==> src/rtl/xbar_ahb_pkg.sv <==
// -----------------------------------------------------------------------------
// xbar_ahb_pkg
// Shared types and helpers for the AHB crossbar arbiter.
//   htrans_e    : AHB HTRANS encoding (IDLE/BUSY/NONSEQ/SEQ)
//   hburst_e    : AHB HBURST encoding
//   arb_state_e : arbiter tracking state (IDLE/BURST/LOCK)
//   burst_count : beats remaining after the NONSEQ of a fixed-length burst
// -----------------------------------------------------------------------------
package xbar_ahb_pkg;

    typedef enum logic [1:0] {
        HT_IDLE   = 2'b00,
        HT_BUSY   = 2'b01,
        HT_NONSEQ = 2'b10,
        HT_SEQ    = 2'b11
    } htrans_e;

    typedef enum logic [2:0] {
        HB_SINGLE = 3'd0,
        HB_INCR   = 3'd1,
        HB_WRAP4  = 3'd2,
        HB_INCR4  = 3'd3,
        HB_WRAP8  = 3'd4,
        HB_INCR8  = 3'd5,
        HB_WRAP16 = 3'd6,
        HB_INCR16 = 3'd7
    } hburst_e;

    typedef enum logic [1:0] {
        ST_IDLE  = 2'b00,
        ST_BURST = 2'b01,
        ST_LOCK  = 2'b10
    } arb_state_e;

    // Number of SEQ beats still expected after the NONSEQ; SINGLE and INCR give 0
    // (INCR is tracked by a separate undefined-length flag).
    function automatic logic [3:0] burst_count(input hburst_e hb);
        logic [3:0] cnt;
        case (hb)
            HB_WRAP4,  HB_INCR4:  cnt = 4'd3;
            HB_WRAP8,  HB_INCR8:  cnt = 4'd7;
            HB_WRAP16, HB_INCR16: cnt = 4'd15;
            default:              cnt = 4'd0;
        endcase
        return cnt;
    endfunction

endpackage

==> src/rtl/xbar_ahb_arb_rr.sv <==
// -----------------------------------------------------------------------------
// xbar_ahb_arb_rr
// Combinational round-robin picker: first asserted request found scanning
// upward from ptr_i, wrapping modulo N_REQ.
// Ports:
//   req_i     : request vector
//   ptr_i     : index where the scan starts
//   win_o     : one-hot winner (zero when nothing requests)
//   win_idx_o : binary winner index (zero when nothing requests)
//   any_o     : at least one request asserted
// -----------------------------------------------------------------------------
module xbar_ahb_arb_rr #(
    parameter int N_REQ     = 2,
    parameter int IDX_WIDTH = 1
) (
    input  logic [N_REQ-1:0]     req_i,
    input  logic [IDX_WIDTH-1:0] ptr_i,
    output logic [N_REQ-1:0]     win_o,
    output logic [IDX_WIDTH-1:0] win_idx_o,
    output logic                 any_o
);

    localparam logic [IDX_WIDTH:0] NREQ_W = (IDX_WIDTH+1)'(N_REQ);

    logic [IDX_WIDTH:0]   w_sum;
    logic [IDX_WIDTH-1:0] w_cand;

    // Scan candidates in rotating order; the first hit wins.
    always_comb begin
        win_o     = '0;
        win_idx_o = '0;
        any_o     = 1'b0;
        w_sum     = '0;
        w_cand    = '0;
        for (int k = 0; k < N_REQ; k++) begin
            w_sum  = {1'b0, ptr_i} + (IDX_WIDTH+1)'(k);
            w_sum  = (w_sum >= NREQ_W) ? (w_sum - NREQ_W) : w_sum;
            w_cand = w_sum[IDX_WIDTH-1:0];
            if (!any_o && req_i[w_cand]) begin
                any_o         = 1'b1;
                win_o[w_cand] = 1'b1;
                win_idx_o     = w_cand;
            end else begin
                any_o = any_o;
            end
        end
    end

endmodule

==> src/rtl/xbar_ahb_arb.sv <==
// -----------------------------------------------------------------------------
// xbar_ahb_arb
// Burst- and lock-aware round-robin arbiter for one subordinate-side path of
// the AHB crossbar. Grants move only on transfer boundaries; the data-phase
// owner is tracked for response routing.
// Optional feature: define XBAR_AHB_ARB_LOCK_EN to honour HMASTLOCK.
// Ports:
//   hclk_i, hrst_i      : clock, synchronous active-high reset
//   req_hsel_i          : per-requester select (N_REQ bits)
//   req_htrans_i        : per-requester HTRANS, requester i at [2i+:2]
//   req_hburst_i        : per-requester HBURST, requester i at [HBURST_WIDTH*i+:HBURST_WIDTH]
//   req_hmastlock_i     : per-requester HMASTLOCK
//   hready_i            : shared-path HREADY
//   gnt_o, gnt_idx_o    : address-phase owner (one-hot / binary)
//   dph_idx_o           : data-phase owner
//   dph_valid_o         : NONSEQ/SEQ data phase in progress
//   hmaster_o           : gnt_idx_o zero-extended
//   locked_o            : grant held by a locked sequence
// -----------------------------------------------------------------------------
module xbar_ahb_arb
    import xbar_ahb_pkg::*;
#(
    parameter int   N_REQ         = 2,
    parameter int   HBURST_WIDTH  = 3,
    parameter int   HMASTER_WIDTH = 3,
    localparam int  IDX_WIDTH     = (N_REQ > 2) ? $clog2(N_REQ) : 1
) (
    input  logic                            hclk_i,
    input  logic                            hrst_i,
    input  logic [N_REQ-1:0]                req_hsel_i,
    input  logic [2*N_REQ-1:0]              req_htrans_i,
    input  logic [HBURST_WIDTH*N_REQ-1:0]   req_hburst_i,
    input  logic [N_REQ-1:0]                req_hmastlock_i,
    input  logic                            hready_i,
    output logic [N_REQ-1:0]                gnt_o,
    output logic [IDX_WIDTH-1:0]            gnt_idx_o,
    output logic [IDX_WIDTH-1:0]            dph_idx_o,
    output logic                            dph_valid_o,
    output logic [HMASTER_WIDTH-1:0]        hmaster_o,
    output logic                            locked_o
);

    localparam logic [IDX_WIDTH-1:0] LAST_IDX = IDX_WIDTH'(N_REQ - 1);

    arb_state_e             r_state, w_state_n;
    logic [3:0]             r_cnt, w_cnt_n;
    logic                   r_undef, w_undef_n;
    logic [N_REQ-1:0]       r_gnt, w_gnt_n;
    logic [IDX_WIDTH-1:0]   r_gnt_idx, w_gnt_idx_n;
    logic [IDX_WIDTH-1:0]   r_rr_ptr, w_rr_ptr_n;
    logic [IDX_WIDTH-1:0]   r_dph_idx;
    logic                   r_dph_valid;

    htrans_e                w_trans_a [N_REQ];
    logic [HBURST_WIDTH-1:0] w_burst_a [N_REQ];
    logic [N_REQ-1:0]       w_active;
    htrans_e                w_own_trans;
    hburst_e                w_own_burst;
    logic                   w_own_xfer;
    logic                   w_burst_act;
    logic                   w_lock_n;
    logic [N_REQ-1:0]       w_win;
    logic [IDX_WIDTH-1:0]   w_win_idx;
    logic                   w_any;

    // Unpack per-requester fields; a deselected requester is seen as IDLE.
    for (genvar g = 0; g < N_REQ; g++) begin : g_req
        assign w_trans_a[g] = req_hsel_i[g] ? htrans_e'(req_htrans_i[2*g +: 2]) : HT_IDLE;
        assign w_burst_a[g] = req_hburst_i[HBURST_WIDTH*g +: HBURST_WIDTH];
        assign w_active[g]  = req_hsel_i[g] && req_htrans_i[2*g+1];
    end

    xbar_ahb_arb_rr #(
        .N_REQ     (N_REQ),
        .IDX_WIDTH (IDX_WIDTH)
    ) u_rr (
        .req_i     (w_active),
        .ptr_i     (r_rr_ptr),
        .win_o     (w_win),
        .win_idx_o (w_win_idx),
        .any_o     (w_any)
    );

    // Next-state: burst beat tracking, lock tracking, and grant decision.
    // All of it only takes effect on hready_i=1 cycles.
    always_comb begin
        w_own_trans = w_trans_a[r_gnt_idx];
        w_own_burst = hburst_e'(w_burst_a[r_gnt_idx][2:0]);
        w_own_xfer  = w_own_trans[1];
        w_burst_act = (r_cnt != 4'd0) || r_undef;
        w_cnt_n     = r_cnt;
        w_undef_n   = r_undef;
        w_gnt_n     = r_gnt;
        w_gnt_idx_n = r_gnt_idx;
        w_rr_ptr_n  = r_rr_ptr;
        w_lock_n    = 1'b0;

        case (w_own_trans)
            HT_NONSEQ: begin
                // A NONSEQ inside a burst terminates it rather than starting a new one.
                if (w_burst_act) begin
                    w_cnt_n   = 4'd0;
                    w_undef_n = 1'b0;
                end else begin
                    w_cnt_n   = burst_count(w_own_burst);
                    w_undef_n = (w_own_burst == HB_INCR);
                end
            end
            HT_SEQ: begin
                // Stray SEQ with no burst outstanding behaves as a SINGLE.
                if (!w_burst_act) begin
                    w_cnt_n   = 4'd0;
                    w_undef_n = 1'b0;
                end else if (r_undef) begin
                    w_cnt_n   = r_cnt;
                end else begin
                    w_cnt_n   = r_cnt - 4'd1;
                end
            end
            HT_BUSY: begin
                w_cnt_n   = r_cnt;
            end
            HT_IDLE: begin
                w_cnt_n   = 4'd0;
                w_undef_n = 1'b0;
            end
            default: begin
                w_cnt_n   = 4'd0;
                w_undef_n = 1'b0;
            end
        endcase

`ifdef XBAR_AHB_ARB_LOCK_EN
        // Lock follows HMASTLOCK of each accepted transfer; an IDLE can only drop it.
        if (w_own_xfer) begin
            w_lock_n = req_hmastlock_i[r_gnt_idx];
        end else if (w_own_trans == HT_IDLE) begin
            w_lock_n = (r_state == ST_LOCK) && req_hmastlock_i[r_gnt_idx];
        end else begin
            w_lock_n = (r_state == ST_LOCK);
        end
`else
        w_lock_n = 1'b0;
`endif

        if (w_lock_n) begin
            w_state_n = ST_LOCK;
        end else if ((w_cnt_n != 4'd0) || w_undef_n) begin
            w_state_n = ST_BURST;
        end else begin
            w_state_n = ST_IDLE;
        end

        // Re-arbitrate only when the owner is left at a boundary; the pointer
        // moves only if a different requester wins.
        if ((w_state_n == ST_IDLE) && w_any && (w_win_idx != r_gnt_idx)) begin
            w_gnt_n     = w_win;
            w_gnt_idx_n = w_win_idx;
            w_rr_ptr_n  = (w_win_idx == LAST_IDX) ? '0 : (w_win_idx + IDX_WIDTH'(1));
        end else begin
            w_gnt_n     = r_gnt;
            w_gnt_idx_n = r_gnt_idx;
            w_rr_ptr_n  = r_rr_ptr;
        end
    end

    // State registers; everything freezes while hready_i is low.
    always_ff @(posedge hclk_i) begin
        if (hrst_i) begin
            r_state     <= ST_IDLE;
            r_cnt       <= 4'd0;
            r_undef     <= 1'b0;
            r_gnt       <= N_REQ'(1);
            r_gnt_idx   <= '0;
            r_rr_ptr    <= IDX_WIDTH'(1);
            r_dph_idx   <= '0;
            r_dph_valid <= 1'b0;
        end else if (hready_i) begin
            r_state     <= w_state_n;
            r_cnt       <= w_cnt_n;
            r_undef     <= w_undef_n;
            r_gnt       <= w_gnt_n;
            r_gnt_idx   <= w_gnt_idx_n;
            r_rr_ptr    <= w_rr_ptr_n;
            r_dph_idx   <= r_gnt_idx;
            r_dph_valid <= w_own_xfer;
        end
    end

    assign gnt_o       = r_gnt;
    assign gnt_idx_o   = r_gnt_idx;
    assign dph_idx_o   = r_dph_idx;
    assign dph_valid_o = r_dph_valid;
    assign hmaster_o   = HMASTER_WIDTH'(r_gnt_idx);

`ifdef XBAR_AHB_ARB_LOCK_EN
    assign locked_o    = (r_state == ST_LOCK);
`else
    logic w_unused;
    assign w_unused    = ^{req_hmastlock_i, r_state};
    assign locked_o    = 1'b0;
`endif

endmodule
==> config.mk <==
export PLATFORM = ihp-sg13g2
export DESIGN_NAME = xbar_ahb_arb
export DESIGN_NICKNAME = d
export VERILOG_FILES = /design/src/rtl/xbar_ahb_pkg.sv /design/src/rtl/xbar_ahb_arb_rr.sv /design/src/rtl/xbar_ahb_arb.sv
export SDC_FILE = /design/constraint.sdc
export NUM_CORES = 1
export LEC_CHECK = 0
export ABC_AREA = 1
export BUFFER_PORTS_ARGS = -buffer_cell sg13g2_buf_2
export CORE_AREA = 30 30 93 96
export DETAILED_ROUTE_END_ITERATION = 16
export DIE_AREA = 0 0 123 126
export SETUP_SLACK_MARGIN = 0.3
export SLEW_MARGIN = 20
export SYNTH_ARGS = -nofsm -noshare
export SYNTH_HDL_FRONTEND = slang
export SYNTH_SLANG_ARGS = --single-unit
==> constraint.sdc <==
create_clock -name hclk_i -period 3.2 [get_ports hclk_i]
set_input_delay 0.64 -clock hclk_i [delete_from_list [all_inputs] [get_ports hclk_i]]
set_output_delay 0.64 -clock hclk_i [all_outputs]
set_load 0.05 [all_outputs]
==> flow_summary_export.csv, run 1 <==
group,metric,value,unit
sta,finalSetupTns,0,ps
power_and_ir_drop,vdd_drop_max,0.00161,V
global_routing,grt_max_degree,9,
sta,slew_viol_final,0,
clock_network,ctsResizeCount,0,
synthesis,syn_area,1410,µm²
power_and_ir_drop,swShare,26.5,%
worst_setup_path,cp.required,3250,ps
clock_network,numCtsBuffers,3,
clock_network,root_buffer,"buf_2",
sta,layout_min_cycle_time,1510,ps
die,initial_utilization,35.1,%
sta,drv_fanout,0,
synthesis,yosys_warnings,1,
global_routing,grt_pass1_vias,790,
drt,via_per_inst,5.17,
power_and_ir_drop,pwr-share-comb,25.7,%
worst_setup_path,critPathTopFamily,"simple AND/OR/NAND/NOR gates",
die,io_pins,26,
global_routing,track_usage,2.88,%
die,core-area,4010,µm²
sta,max_freq,663,MHz
synthesis,yosysTopAreaCellShare,34.8,%
power_and_ir_drop,power_switching,0.0806,mW
worst_hold_path,hold_depth,2,
drt,vias,755,
place,dpl.hpwl,2670,µm
power_and_ir_drop,intPower,0.223,mW
sta,setup_viol,0,
global_routing,overflow,0,
sta,slew-limit-headroom,93.3,%
place,placedCellCount,143,
worst_setup_path,crit_cells,10,
synthesis,synth_comb_area_leader,"simple AND/OR/NAND/NOR gates",
clock_network,cts_sinks,10,
flow_run,cap_violations,0,
clock_network,clk_pin_slew,50,ps
worst_setup_path,crit_fanout,4,
synthesis,ys_seq_area_share,34.8,%
sta,skew,2.04,ps
final_layout,syn2layout_area_growth,16.8,%
worst_hold_path,hp-class,"reg2reg",
drt,dr.pass1.iters,4,
clock_network,htree_levels,1,
sta,whs,325,ps
die,tap_cells,0,
synthesis,synth-compound-area-share,12.2,%
drt,drc,0,
power_and_ir_drop,total_power,0.304,mW
drt,antenna_left,0,
clock_network,hold_buffers,0,
worst_setup_path,slowest_delay,150,ps
drt,wl_per_cell,20.7,µm
worst_setup_path,critical_path_class,"in2reg",
drt,drt_iter0_drc,35,
global_routing,grt_use_metal4,0.149,%
synthesis,synth_cell_types,20,
sta,hold_viol,0,
power_and_ir_drop,seqPwrFrac,60.3,%
worst_setup_path,arrival,1560,ps
global_routing,gr-max-usage-layer,"Metal2",
die,die_x,123,µm
final_layout,instances_no_fill,146,
clock_network,cts_buffer_depth,2,
drt,drt-total-wl,3020,µm
worst_setup_path,cp_cell_sequence,"buf_2, nand3_1, nand2_2, nor2_1, nand3_1, nand3_1, nor2_2, nand3_1, nand2_1, nor2b_1",
synthesis,yosysTopAreaCell,"dfrbpq_1",
final_layout,drive_gt1_share,22.6,%
place,port-buffer-count,20,
worst_setup_path,startpoint_type,"input pin",
synthesis,synthSimpleGateAreaFrac,39.4,%
power_and_ir_drop,power_density,185,nW/µm²
global_routing,grt_use_metal3,3.76,%
die,fp.dieArea,15500,µm²
worst_setup_path,cp_slowest_cell,"nand3_1",
worst_setup_path,worst_path_most_repeated_cell,"nand3_1",
outcome,outcome,"finished, final reports clean",
place,gp_congestion,0.506,
power_and_ir_drop,clkPwrFrac,14.0,%
synthesis,synth_area_leaders,"dfrbpq_1, nand2_1, nand3_1",
synthesis,synthXorXnorAreaFrac,2.06,%
clock_network,postCtsSetupRepairBufs,0,
sta,rsz0062_at_grt,"false",
worst_setup_path,end_kind,"flop",
worst_setup_path,rr_worst_depth,11,
clock_network,clk_latency,160,ps
global_routing,antenna_found_initial,0,
synthesis,avgSynthCellArea,12.4,µm²
synthesis,syn_inst,114,
global_routing,grt_pass1_wl,4980,µm
synthesis,synth_mux_area_share,0,%
die,row_count,17,
global_routing,use_metal2,8.22,%
sta,fin_crit_sh,47.1,%
sta,worst_pin_slew,167,ps
power_and_ir_drop,p_leak,151,nW
final_layout,nNetsFinal,165,
die,die_y,126,µm
final_layout,num_antenna_cells,0,
synthesis,ys_seq_elements,10,
clock_network,tritoncts,"done",
worst_setup_path,cp_num_buf_inv,1,
==> metal layers <==
| layer | wire length [µm] | up-vias | part of all wire (%) |
|---|---|---|---|
| Metal5 | 0 | - | 0 |
| Metal3 | 1210 | 8 | 40 |
| Metal4 | 64 | 0 | 2.1 |
| Metal2 | 1750 | 325 | 58 |
| Metal1 | - | 422 | - |
==> cells by family (layout without fill, tap and decap cells) <==
kind of cell    Yosys count  in the layout
other cells               2             13
buf+inv                  15             36
compound gates           19             19
xor+xnor                  2              2
flops                    10             10
simple gates             66             66
==> Yosys cell counts <==
cell type,count
nand3b_1,1
buf_1,6
inv_1,6
xnor2_1,2
o21ai_1,9
nor2_1,10
inv_8,1
a21oi_1,10
nor2_2,6
inv_2,1
dfrbpq_1,10
nand3_1,13
buf_16,1
tielo,1
nand2_2,2
and2_1,2
nand2b_1,4
nor2b_1,4
tiehi,1
nand2_1,24
==> final timing paths <==
kind,start,endpoint,slack (ps)
hold / removal,gnt_o[0],gnt_o[0],330
setup reg to reg,gnt_idx_o,gnt_idx_o,1770
hold reg to reg,gnt_o[0],gnt_o[0],330
setup / recovery,req_hsel_i[0],gnt_idx_o,1690
==> cells in the final DEF, fill, tap and decap left out, types with 4 or more instances in the layout <==
| cell | count |
|---|---|
| nor2b_1 | 4 |
| nor2_2 | 6 |
| buf_2 | 23 |
| inv_1 | 6 |
| buf_1 | 5 |
| o21ai_1 | 9 |
| a21oi_1 | 10 |
| tiehi | 10 |
| nand3_1 | 13 |
| dfrbpq_1 | 10 |
| nand2_1 | 24 |
| nand2b_1 | 4 |
| nor2_1 | 10 |
==> stage by stage <==
| stage | setup WS, ps | cell area, µm² | util, % |
|---|---|---|---|
| after floorplan | 1770 | 1490 | - |
| after global placement | 1570 | 1620 | 40.3 |
| after detailed placement | 1540 | 1620 | 40.3 |
| after CTS | 1710 | 1640 | 41.0 |
| after global routing | 1560 | 1640 | 41.0 |
| final | 1690 | 1640 | 41.0 |
==> worst register-to-register path: cells and delay by family (launching register included) <==
family	cells	stage delay [ps]
buf+inv	2	180
flops	1	260
simple gates	9	880
==> registers in the layout (all words and copies together), names as in the netlist <==
register     count
r_cnt            4
dph_idx_o        1
dph_valid_o      1
gnt_idx_o        1
gnt_o            1
r_rr_ptr         1
r_undef          1
==> area by class of cell <==
class	count	area (µm²)
Clock buffer	3	27.2
Fill cell	277	2370
Inverter	8	58.1
Multi-Input combinational cell	87	757
Sequential cell	10	490
Tie cell	13	94.3
Timing Repair Buffer	25	218
==> power by group through the flow <==
stage	sequential [mW]	clock, mW	combinational (mW)
CTS	0.183	0.0449	0.0782
detailed placement	0.186	0	0.0780
global route	0.184	0.0498	0.0874
finish	0.183	0.0425	0.0783
floorplan	0.191	0	0.0561
global placement	0.185	0	0.0755
Note: power is estimated with default switching activity, not from simulation.
==> run 2: changes to the inputs <==
==> constraint.sdc (replaced) <==
create_clock -name hclk_i -period 1.3 [get_ports hclk_i]
set_input_delay 0.26 -clock hclk_i [delete_from_list [all_inputs] [get_ports hclk_i]]
set_output_delay 0.26 -clock hclk_i [all_outputs]
set_load 0.05 [all_outputs]
==> flow_summary_export.csv, run 2 (synthesis gave the netlist of run 1 again) <==
group,metric,value,unit
place,gp_congestion,0.504,
sta,setup_viol,0,
drt,drt_iter0_drc,54,
die,io_pins,26,
die,die_x,123,µm
final_layout,largest_register_ffs,4,
die,die_y,126,µm
drt,dr.pass1.iters,4,
clock_network,hold_buffers,0,
clock_network,cts_buffer_depth,2,
clock_network,clk_pin_slew,50,ps
worst_hold_path,hold_depth,4,
sta,max_freq,811,MHz
final_layout,fill_cells,264,
global_routing,track_usage,2.93,%
die,initial_utilization,35.1,%
sta,worst_slack,66.7,ps
drt,via_per_inst,5.12,
die,tap_cells,0,
worst_hold_path,hp-class,"in2reg",
final_layout,instances_no_fill,164,
outcome,outcome,"finished, final reports clean",
clock_network,numCtsBuffers,3,
power_and_ir_drop,p_leak,142,nW
worst_setup_path,crit_fanout,6,
drt,antenna_left,0,
clock_network,tritoncts,"done",
final_layout,num_antenna_cells,0,
place,placedCellCount,143,
drt,drt-total-wl,3330,µm
final_layout,nNetsFinal,182,
sta,slew_viol_final,0,
clock_network,clk_latency,170,ps
clock_network,htree_levels,1,
worst_setup_path,cp.required,1350,ps
clock_network,cts_sinks,10,
worst_setup_path,arrival,1290,ps
drt,drc,0,
power_and_ir_drop,vdd_drop_max,0.00360,V
die,row_count,17,
global_routing,grt_pass1_vias,809,
worst_setup_path,rr_worst_depth,9,
sta,layout_min_cycle_time,1230,ps
power_and_ir_drop,power_density,439,nW/µm²
sta,hold_viol,0,
sta,skew,9.97,ps
global_routing,antenna_found_initial,0,
die,fp.dieArea,15500,µm²
final_layout,syn2layout_area_growth,29.9,%
final_layout,drive_gt1_share,28.0,%
flow_run,cap_violations,0,
global_routing,overflow,0,
clock_network,root_buffer,"buf_2",
worst_setup_path,end_kind,"flop",
place,port-buffer-count,20,
final_layout,final_cell_mix,"buf_2, buf_1, nand2_1",
worst_setup_path,critical_path_class,"reg2reg",
global_routing,grt_max_degree,9,
die,core-area,4010,µm²
sta,rsz0062_at_grt,"true",
sta,slew-limit-headroom,93.7,%
place,place_ws,37.3,ps
sta,fin_crit_sh,94.9,%
drt,vias,839,
global_routing,grt_pass1_wl,5080,µm
worst_setup_path,startpoint_type,"flop",
sta,worst_pin_slew,158,ps
drt,wl_per_cell,20.3,µm
place,dpl.hpwl,2570,µm
sta,drv_fanout,0,
final_layout,final_common_cell,"buf_2",
final_layout,regMostFlops,"r_cnt",
[run 2: changes by cell type in the layout (fill, tap and decap cells not counted), moves of 2 or more]
cell	before	now
a21oi_1	10	8
nand2_2	2	6
buf_1	5	22
dfrbpq_1	10	6
dfrbpq_2	0	4
nand2_1	24	20
a21oi_2	0	2
[run 2: what timing repair did]
item                                   in CTS  in global routing
setup endpoints to repair                   7                  8
endpoints found under the hold margin       0                  0
pin swaps                                  13                 14
gates cloned                                0                  0
gates resized for setup                     5                  7
setup buffers                              15                  2
[run 2: through the flow]
step / hold WS [ps] / power [mW] / util, % / area, µm² / TNS, ps
after floorplan: 305 / 0.610 / - / 1500 / 0
after global routing: 280 / 0.843 / 45.6 / 1830 / -96.2
after detailed placement: 327 / 0.649 / 40.5 / 1620 / 0
after global placement: 314 / 0.644 / 40.5 / 1620 / 0
final: 286 / 0.804 / 45.6 / 1830 / 0
after CTS: 274 / 0.795 / 44.7 / 1790 / 0
[run 2: layout make-up]
type,instances,area (µm²),share of cell area (%)
Multi-Input combinational cell,87,786,43.0
Sequential cell,10,497,27.2
Timing Repair Buffer,42,357,19.5
Tie cell,13,94.3,5.16
Inverter,8,59.9,3.27
Clock buffer,4,34.5,1.88
[run 2: path summary, 6_finish.rpt]
kind	startpoint	endpoint	slack (ps)
setup / recovery	gnt_idx_o	gnt_idx_o	70
hold / removal	hrst_i	gnt_idx_o	290
setup reg to reg	gnt_idx_o	gnt_idx_o	70
hold reg to reg	dph_valid_o	dph_valid_o	340
[run 2: worst max-delay path: stages (launching register included)]
cell and delay [ps]:
dfrbpq_2 260, nand3_1 180, nand2_2 90, nor2_2 40, nand3_1 60, nand3_1 150, nor2_2 110, nand3_1 140
nand2_1 60, nor2b_1 30
[run 2: per-layer routing]
layer	part of all wire, %	GRT usage, %	wire (µm)
Metal5	0	0	0
Metal4	1.0	0	34
Metal3	39	3.92	1280
Metal2	60	8.37	2010
[run 2: power by group]
group	switching [mW]	internal, mW
clock network	0.0682	0.0546
logic	0.138	0.0904
registers	0.0141	0.438
==> run 3: changes to the inputs <==
--- a/config.mk
+++ b/config.mk
@@ -10,6 +10,7 @@
 export CORE_AREA = 30 30 93 96
 export DETAILED_ROUTE_END_ITERATION = 16
 export DIE_AREA = 0 0 123 126
+export PLACE_DENSITY_LB_ADDON = 0.12
 export SETUP_SLACK_MARGIN = 0.3
 export SLEW_MARGIN = 20
 export SYNTH_ARGS = -nofsm -noshare
==> flow_summary_export.csv, run 3 (synthesis gave the netlist of run 1 again) <==
group,metric,value,unit
outcome,outcome,"finished, final reports clean",
worst_setup_path,cp_cell_sequence,"buf_2, nand2_1, and2_1, nand2_1, nand3_1, nand3_1, buf_1, buf_1, buf_1, nor2_1, nor2_1",
die,tap_cells,0,
sta,skew,2.43,ps
clock_network,root_buffer,"buf_2",
sta,drv_fanout,0,
drt,vias,812,
die,die_x,123,µm
final_layout,final_cell_mix,"nand2_1, buf_2, buf_1",
final_layout,fill_cells,261,
place,place_ws,67.0,ps
global_routing,grt_max_degree,9,
place,dpl.hpwl,2620,µm
die,die_y,126,µm
worst_setup_path,critPathTopFamily,"simple AND/OR/NAND/NOR gates",
final_layout,num_antenna_cells,0,
global_routing,overflow,0,
sta,hold_viol,0,
sta,fin_crit_sh,95.7,%
drt,via_per_inst,5.08,
sta,rsz0062_at_grt,"true",
power_and_ir_drop,vdd_drop_max,0.00418,V
die,initial_utilization,35.1,%
worst_setup_path,crit_fanout,6,
die,row_count,17,
drt,drt_iter0_drc,41,
global_routing,grt_pass1_wl,5050,µm
flow_run,cap_violations,0,
drt,drt-total-wl,3280,µm
clock_network,tritoncts,"done",
clock_network,numCtsBuffers,3,
worst_setup_path,cp.required,1340,ps
worst_setup_path,startpoint_type,"flop",
sta,slew_viol_final,0,
clock_network,clk_latency,160,ps
final_layout,final_area,1790,µm²
sta,worst_pin_slew,167,ps
final_layout,largest_register_ffs,4,
worst_setup_path,end_kind,"flop",
sta,finalSetupTns,0,ps
final_layout,regMostFlops,"r_cnt",
sta,whs,281,ps
global_routing,grt_pass1_vias,807,
drt,antenna_left,0,
drt,wl_per_cell,20.5,µm
worst_setup_path,cp_slowest_cell,"dfrbpq_2",
die,core-area,4010,µm²
clock_network,htree_levels,1,
power_and_ir_drop,total_power,0.792,mW
drt,dr.pass1.iters,4,
power_and_ir_drop,power_density,442,nW/µm²
worst_setup_path,worst_path_most_repeated_cell,"buf_1",
worst_setup_path,critical_path_class,"reg2reg",
place,place_area,1630,µm²
worst_setup_path,arrival,1290,ps
final_layout,nNetsFinal,178,
place,port-buffer-count,20,
clock_network,cts_sinks,10,
power_and_ir_drop,p_leak,145,nW
worst_setup_path,slowest_delay,260,ps
final_layout,seq_area,497,µm²
final_layout,drive_gt1_share,27.5,%
global_routing,track_usage,2.94,%
die,io_pins,26,
sta,layout_min_cycle_time,1240,ps
drt,drc,0,
sta,setup_viol,0,
die,fp.dieArea,15500,µm²
place,gp_congestion,0.532,
sta,max_freq,804,MHz
final_layout,syn2layout_area_growth,27.4,%
clock_network,cts_buffer_depth,2,
global_routing,antenna_found_initial,0,
sta,slew-limit-headroom,93.3,%
clock_network,clk_pin_slew,60,ps
final_layout,multi_input_area,778,µm²
worst_setup_path,cp_num_buf_inv,4,
sta,worst_slack,55.8,ps
worst_hold_path,hp-class,"in2reg",
[run 3: changes by cell type in the layout (fill, tap and decap cells not counted), sizes merged]
cell  delta
buf      -4
[run 3: power breakdown]
group,internal [mW],switching [mW]
Combinational,0.0857,0.134
Sequential,0.438,0.0134
Clock,0.0546,0.0671
Total,0.578,0.214
[run 3: routing by layer]
| metal | GRT usage (%) | vias up | routed length (µm) |
|---|---|---|---|
| Metal1 | - | 447 | - |
| Metal2 | 8.22 | 351 | 1860 |
| Metal5 | 0 | - | 0 |
| Metal3 | 4.07 | 14 | 1360 |
| Metal4 | 0 | 0 | 54 |
[run 3: worst paths after layout]
check,startpoint,to,slack (ps),cells after the start
hold reg to reg,gnt_o[0],gnt_o[0],330,2
setup / recovery,gnt_idx_o,r_cnt[0],60,11
hold / removal,hrst_i,gnt_idx_o,280,4
setup reg to reg,gnt_idx_o,r_cnt[0],60,11
[run 3: layout make-up]
class                   instances  area share (%)
flip-flops and latches         10            27.7
repair buffers                 38            18.5
multi-input cells              87            43.4
inverters                       8            3.24
clock buffers                   4            1.92
tie cells                      13            5.26
[run 3: worst reg2reg max path, delay by kind of cell, from the launching register on]
family	cells	stage delay, ps
buffers and inverters	4	330
and+or+nand+nor	7	540
DFF	1	260
[run 3: through the flow]
stage               std cells  util [%]
global placement          144      40.7
detailed placement        144      40.7
CTS                       155      42.9
global route              160      44.8
finish                    160      44.8
floorplan                 125         -
[run 3: repair_timing]
action                     CTS  global route
setup endpoints to repair    7            11
hold endpoints to repair     0             0
hold buffers                 0             0
setup buffers                7             5
resized for setup            1            10
pin swaps                    8             9
